===== src/rtl/dual_line_master_if.sv =====
// ============================================================================
// Module      : dual_line_master_if
// Description : Handshake and serial-line bundle for dual_line_master.
//               The master modport is the transmitter side. The slave
//               modport is the word producer and line consumer side.
// Signals     : in_valid / DATA_IN / in_ready - parallel word handshake
//               OutLine1 / OutLine0 / CS      - serial pair lines, CS low
//               busy / done / frames_sent     - transmitter status
// Revision    : 1.0 - initial release
// ============================================================================
`default_nettype none

interface dual_line_master_if #(
  parameter int DATA_WIDTH = 64
) ();
  logic                  in_valid;
  logic [DATA_WIDTH-1:0] DATA_IN;
  logic                  in_ready;
  logic                  OutLine1;
  logic                  OutLine0;
  logic                  CS;
  logic                  busy;
  logic                  done;
  logic [15:0]           frames_sent;

  modport master (
    input  in_valid, DATA_IN,
    output in_ready, OutLine1, OutLine0, CS, busy, done, frames_sent
  );

  modport slave (
    output in_valid, DATA_IN,
    input  in_ready, OutLine1, OutLine0, CS, busy, done, frames_sent
  );
endinterface

`default_nettype wire


===== src/rtl/dual_line_master.sv =====
// ============================================================================
// Module      : dual_line_master
// Description : Serialises a parallel word MSB-first, two bits per clock,
//               onto OutLine1/OutLine0 inside an active-low CS frame.
//               Frame length is DATA_WIDTH/2 cycles. At least GAP_CYCLES
//               CS-high cycles separate consecutive frames.
// Ports       : i_sclk - clock, all logic on the rising edge
//               i_rstn - synchronous active-low reset
//               bus    - dual_line_master_if.master (handshake, lines, status)
// Options     : D2L_TXBUF_EN - adds a one-entry holding buffer. This lets a
//               word be accepted while a frame is still in flight, and it
//               lets frames run back to back with exactly GAP_CYCLES of gap.
// Revision    : 1.0 - initial release
// ============================================================================
`default_nettype none

module dual_line_master #(
  parameter int DATA_WIDTH = 64,
  parameter int GAP_CYCLES = 1
) (
  input  wire logic             i_sclk,
  input  wire logic             i_rstn,
  dual_line_master_if.master    bus
);

  localparam int c_PAIRS = DATA_WIDTH / 2;
  localparam int c_PCW   = $clog2(c_PAIRS);
  localparam int c_GCW   = (GAP_CYCLES > 1) ? $clog2(GAP_CYCLES) : 1;
  localparam logic [c_PCW-1:0] c_PAIR_LAST = c_PCW'(c_PAIRS - 1);
  localparam logic [c_GCW-1:0] c_GAP_INIT  = c_GCW'(GAP_CYCLES - 1);

  typedef enum logic [1:0] {
    S_IDLE  = 2'd0,
    S_SHIFT = 2'd1,
    S_GAP   = 2'd2
  } state_t;

  state_t                r_state, w_state;
  // r_shreg holds only the pairs not yet driven, left-aligned.
  logic [DATA_WIDTH-1:0] r_shreg, w_shreg;
  logic [c_PCW-1:0]      r_pair, w_pair;
  logic [c_GCW-1:0]      r_gap, w_gap;
  logic                  r_cs, w_cs;
  logic                  r_l1, w_l1;
  logic                  r_l0, w_l0;
  logic                  r_done, w_done;
  logic                  r_busy;
  logic [15:0]           r_frames, w_frames;
  logic                  w_in_ready;
  logic                  w_accept;
  logic                  w_load;
  logic [DATA_WIDTH-1:0] w_load_word;

`ifdef D2L_TXBUF_EN
  logic [DATA_WIDTH-1:0] r_buf, w_buf;
  logic                  r_buf_v, w_buf_v;

  assign w_in_ready = i_rstn & ~r_buf_v;
`else
  assign w_in_ready = i_rstn & (r_state == S_IDLE);
`endif

  assign w_accept = bus.in_valid & w_in_ready;

  always_comb begin
    w_state     = r_state;
    w_shreg     = r_shreg;
    w_pair      = r_pair;
    w_gap       = r_gap;
    w_cs        = r_cs;
    w_l1        = r_l1;
    w_l0        = r_l0;
    w_done      = 1'b0;
    w_frames    = r_frames;
    w_load      = 1'b0;
    w_load_word = bus.DATA_IN;
`ifdef D2L_TXBUF_EN
    w_buf       = r_buf;
    w_buf_v     = r_buf_v;
`endif

    case (r_state)
      S_IDLE: begin
        w_load = w_accept;
      end

      S_SHIFT: begin
        if (r_pair != '0) begin
          {w_l1, w_l0} = r_shreg[DATA_WIDTH-1 -: 2];
          w_shreg      = r_shreg << 2;
          w_pair       = r_pair - 1'b1;
        end else begin
          w_cs     = 1'b1;
          w_l1     = 1'b0;
          w_l0     = 1'b0;
          w_done   = 1'b1;
          w_frames = r_frames + 16'd1;
          w_gap    = c_GAP_INIT;
          w_state  = S_GAP;
        end
`ifdef D2L_TXBUF_EN
        if (w_accept) begin
          w_buf   = bus.DATA_IN;
          w_buf_v = 1'b1;
        end
`endif
      end

      S_GAP: begin
        if (r_gap != '0) begin
          w_gap = r_gap - 1'b1;
`ifdef D2L_TXBUF_EN
          if (w_accept) begin
            w_buf   = bus.DATA_IN;
            w_buf_v = 1'b1;
          end
`endif
        end else begin
`ifdef D2L_TXBUF_EN
          // Exit edge: chain the buffered word straight into a new frame.
          // With an empty buffer, a word arriving on this same edge is
          // loaded directly. Parking it in the buffer would leave IDLE with
          // in_ready low and nothing to start the next frame.
          if (r_buf_v) begin
            w_load      = 1'b1;
            w_load_word = r_buf;
            w_buf_v     = 1'b0;
          end else if (w_accept) begin
            w_load = 1'b1;
          end else begin
            w_state = S_IDLE;
          end
`else
          w_state = S_IDLE;
`endif
        end
      end

      default: begin
        w_state = S_IDLE;
      end
    endcase

    if (w_load) begin
      w_cs         = 1'b0;
      {w_l1, w_l0} = w_load_word[DATA_WIDTH-1 -: 2];
      w_shreg      = {w_load_word[DATA_WIDTH-3:0], 2'b00};
      w_pair       = c_PAIR_LAST;
      w_state      = S_SHIFT;
    end
  end

  always_ff @(posedge i_sclk) begin
    if (!i_rstn) begin
      r_state  <= S_IDLE;
      r_shreg  <= '0;
      r_pair   <= '0;
      r_gap    <= '0;
      r_cs     <= 1'b1;
      r_l1     <= 1'b0;
      r_l0     <= 1'b0;
      r_done   <= 1'b0;
      r_busy   <= 1'b0;
      r_frames <= 16'd0;
`ifdef D2L_TXBUF_EN
      r_buf    <= '0;
      r_buf_v  <= 1'b0;
`endif
    end else begin
      r_state  <= w_state;
      r_shreg  <= w_shreg;
      r_pair   <= w_pair;
      r_gap    <= w_gap;
      r_cs     <= w_cs;
      r_l1     <= w_l1;
      r_l0     <= w_l0;
      r_done   <= w_done;
      r_busy   <= (w_state != S_IDLE);
      r_frames <= w_frames;
`ifdef D2L_TXBUF_EN
      r_buf    <= w_buf;
      r_buf_v  <= w_buf_v;
`endif
    end
  end

  assign bus.in_ready    = w_in_ready;
  assign bus.OutLine1    = r_l1;
  assign bus.OutLine0    = r_l0;
  assign bus.CS          = r_cs;
  assign bus.busy        = r_busy;
  assign bus.done        = r_done;
  assign bus.frames_sent = r_frames;

endmodule

`default_nettype wire

===== src/flat_wrapper.sv =====
// flat-port wrapper written by rule: the top's interface ports become plain ports
module dual_line_master_flat 
#(
  parameter int DATA_WIDTH = 64,
  parameter int GAP_CYCLES = 1
)
  (i_sclk, i_rstn, bus_in_valid, bus_DATA_IN, bus_in_ready, bus_OutLine1, bus_OutLine0, bus_CS, bus_busy, bus_done, bus_frames_sent);
  dual_line_master_if #(.DATA_WIDTH(DATA_WIDTH)) bus_i ();
  input  wire logic i_sclk;
  input  wire logic i_rstn;
  input wire logic [$bits(bus_i.in_valid)-1:0] bus_in_valid;
  input wire logic [$bits(bus_i.DATA_IN)-1:0] bus_DATA_IN;
  output wire logic [$bits(bus_i.in_ready)-1:0] bus_in_ready;
  output wire logic [$bits(bus_i.OutLine1)-1:0] bus_OutLine1;
  output wire logic [$bits(bus_i.OutLine0)-1:0] bus_OutLine0;
  output wire logic [$bits(bus_i.CS)-1:0] bus_CS;
  output wire logic [$bits(bus_i.busy)-1:0] bus_busy;
  output wire logic [$bits(bus_i.done)-1:0] bus_done;
  output wire logic [$bits(bus_i.frames_sent)-1:0] bus_frames_sent;
  assign bus_i.in_valid = bus_in_valid;
  assign bus_i.DATA_IN = bus_DATA_IN;
  assign bus_in_ready = bus_i.in_ready;
  assign bus_OutLine1 = bus_i.OutLine1;
  assign bus_OutLine0 = bus_i.OutLine0;
  assign bus_CS = bus_i.CS;
  assign bus_busy = bus_i.busy;
  assign bus_done = bus_i.done;
  assign bus_frames_sent = bus_i.frames_sent;
  dual_line_master #(.DATA_WIDTH(DATA_WIDTH), .GAP_CYCLES(GAP_CYCLES)) u_core (.i_sclk(i_sclk), .i_rstn(i_rstn), .bus(bus_i));
endmodule

===== config.mk =====
export PLATFORM = ihp-sg13g2
export DESIGN_NAME = dual_line_master_flat
export DESIGN_NICKNAME = d
export VERILOG_FILES = /design/src/rtl/dual_line_master_if.sv /design/src/rtl/dual_line_master.sv /design/src/flat_wrapper.sv
export SDC_FILE = /design/constraint.sdc
export NUM_CORES = 1
export LEC_CHECK = 0
export BUFFER_PORTS_ARGS = -buffer_cell sg13g2_buf_2
export CAP_MARGIN = 20
export CORE_MARGIN = 20
export CORE_UTILIZATION = 38
export DETAILED_ROUTE_END_ITERATION = 10
export PLACE_DENSITY = 0.63
export SYNTH_ARGS = -nofsm -noshare
export SYNTH_HDL_FRONTEND = slang
export SYNTH_SLANG_ARGS = --single-unit

===== constraint.sdc =====
create_clock -name i_sclk -period 1.6 [get_ports i_sclk]
set_input_delay 0.24 -clock i_sclk [delete_from_list [all_inputs] [get_ports i_sclk]]
set_output_delay 0.24 -clock i_sclk [all_outputs]
set_load 0.01 [all_outputs]

==> summary.md <==
| Metric | Value |
|---|---|
| Area of the die | 36,900 µm² |
| Share of layout cells above drive strength 1 | 15.8% |
| Drt wl/cell | 23.3 µm |
| Initial cell density of the core | 39.3% |
| Vias per cell | 5.84 |
| CTS resizes | 0 |
| Final Hold Fails | 0 |
| Sink Count | 90 |
| Sequential share of the synthesized area | 50.1% |
| Final period util | 84.2% |
| Residual DRC | 0 |
| Number of diodes | 0 |
| Cell Area, Synth | 8800 µm² |
| R2R Path Start | u_core.r_pair[1] |
| Clk buf depth | 2 |
| Root buffer cell | buf_8 |
| Syn Inst Count | 524 |
| Tot Pwr | 5.98 mW |
| Fin crit period | 1.35 ns |
| Final Skew | 0.00933 ns |
| CP Class | flop to flop |
| Peak Freq | 0.742 GHz |
| Synth warn | 1 |
| Hold-fix buffers, CTS | 0 |
| First-pass GRT wire length | 27.9 mm |
| Site Rows | 39 |
| Well Taps | 0 |
| FF+latch count, synth | 90 |
| Synth cell types | 30 |
| Slew @ Worst Pin | 0.333 ns |
| Worst Path Required | 1.77 ns |
| P_leak | 758 nW |
| CTS tree | built |
| Final nets | 816 |
| WL final | 17.5 mm |
| CTS H-tree lvls | 4 |
| Pins over their fanout limit | 1 |
| Gr usage total | 6.56% |
| I/O Pins | 89 |
| CP Launch Type | flop |
| Wire length on Metal4 | 267 µm |
| CTS buffer count | 17 |
| Endpoints failing setup | 0 |
| Hold slack | 0.126 ns |
| DRT antenna net count | 0 |
| Hold Path Origin | bus_DATA_IN[0] |
| Final core occ | 48.9% |
| Final setup TNS | 0 ns |
| Max Cap Viol | 0 |
| Synth Area per Inst | 16.8 µm² |
| Via count | 4,398 |
| Hold Path Class | input port to flop |
| Outcome | finished, violations left |
| DR WL Metal3 | 7.83 mm |
| Antenna violations before repair | 0 |
| Placed inst area | 10,100 µm² |
| Layout area overhead | 24.2% |
| Unrepaired setup endpoints after global routing | no |
| Clock Latency Late Sink | 0.30 ns |
| Top FF cell, synth | dfrbpq_1 |
| Worst Path Max Fanout | 8 |
| VDD IR max | 9500 µV |
| Critical path launch point | u_core.r_pair[1] |
| Setup bufs post-CTS | 0 |
| Chip Height | 192 µm |
| Vias in the first global route | 4,505 |
| Die Wd | 192 µm |
| Crit path DAT | 1.52 ns |
| IO buf count | 88 |
| Largest net degree at the start of global routing | 17 |
| Final GP Congestion | 0.520 |
| Cell Pwr Density | 547 nW/µm² |
| Failing checks | max-fanout violations |
| Design Area, Final | 10,900 µm² |
| 1st-iter DRT viols | 195 |
| Slew headroom | 86.7% |
| HPWL Detailed | 14.0 mm |
| Final slew viol count | 0 |
| Pre-antenna DRT Iters | 5 |
| Clk slew on worst S/H paths | 0.03 ns |
| Critical Path Sink Type | flop |
| # fillers | 1,383 |
| Wire length on Metal2 | 9.44 mm |
| GRT overflow | 0 |
| Placeable Area | 22,400 µm² |
layout make-up:
class	instances	area, µm²	share of cell area, %
inverter	12	65.3	0.598
clock buffer	17	749	6.86
sequential	90	4410	40.4
clock inverter	6	32.7	0.299
timing repair buffer	178	1490	13.6
multi-input combinational	360	3530	32.3
tie	90	653	5.98
final timing paths:
kind	endpoint	slack (ns)	cells past startpoint
min reg2reg	u_core.bus.OutLine0	0.30	2
min	u_core.r_shreg[2]	0.13	3
max	u_core.r_shreg[33]	0.25	7
max reg2reg	u_core.r_shreg[33]	0.25	7
cell usage after synthesis (2+ instances only):
library cell  number  area share [%]
nor4_1             2            0.25
a21oi_1           15             1.5
mux2_1            10             2.1
and2_1             9            0.93
buf_2              9            0.93
nand2_1           72             5.9
nand3b_1           3            0.43
o21ai_1           10             1.0
nand2b_1           2            0.21
and4_1             3            0.50
buf_1             36             3.0
nor3_1             8            0.83
nand3_1           67             6.9
nor4_2             2            0.50
and3_1             2            0.29
dfrbpq_1          90              50
buf_16             6             3.1
nor2_1            20             1.7
buf_8              3            0.80
inv_1             12            0.74
or4_1              2            0.33
buf_4              7             1.2
nand4_1          126              16
xor2_1             2            0.33
registers in the layout, indices dropped and copies added, names as in the netlist:
name / count
u_core.r_pair: 5
u_core.bus.OutLine1: 1
u_core.bus.busy: 1
u_core.r_state: 2
u_core.bus.frames_sent: 16
u_core.bus.done: 1
u_core.r_shreg: 62
u_core.bus.OutLine0: 1
u_core.bus.CS: 1
worst max-delay path, cell delays in order (launching register included):
cell and delay [ns]:
dfrbpq_1 0.23, or4_1 0.23, o21ai_1 0.11, buf_2 0.13, buf_2 0.12, buf_1 0.18, nand4_1 0.15, nand3_1 0.05
cell usage in the layout (no fill, tap or decap), types with 2 or more instances in the layout:
cell      instances
a21oi_1          15
and2_1            9
and3_1            2
and4_1            3
buf_1            80
buf_16           16
buf_2            96
buf_8             2
dfrbpq_1         90
inv_1            18
mux2_1           10
nand2_1          72
nand2b_1          2
nand3_1          67
nand3b_1          3
nand4_1         126
nor2_1           20
nor3_1            8
nor4_1            2
nor4_2            2
o21ai_1          10
or4_1             2
tiehi            90
xor2_1            2
report_power, final:
part	internal [mW]	total, mW	switching (mW)
registers	3.26	3.32	0.0643
logic	0.176	0.452	0.276
clock network	1.51	2.20	0.697
per-stage QoR:
stage,cells,setup slack [ns]
6_report,753,0.253
3_5_place_dp,730,0.291
2_1_floorplan,613,0.458
3_3_place_gp,729,0.329
5_1_grt,753,0.136
4_1_cts,753,0.267
routing by layer:
layer   vias to the layer above  global-route usage, %  share of wire [%]
Metal1                     2356                      -                  -
Metal5                        -                      0              0.011
Metal2                     1971                   16.2                 54
Metal4                        2                      0                1.5
Metal3                       69                   10.7                 45
logic make-up (layout without fill, tap and decap cells):
family | after synthesis | after routing | synth area share (%)
flip-flops | 90 | 90 | 50.1
other | 1 | 90 | 0.0825
multiplexers | 10 | 10 | 2.06
AND/OR/NAND/NOR | 320 | 320 | 34.6
XOR/XNOR | 3 | 3 | 0.495
buffers and inverters | 73 | 213 | 9.69
AO/OA/AOI/OAI | 27 | 27 | 2.91
(Power assumes the default switching activity.)
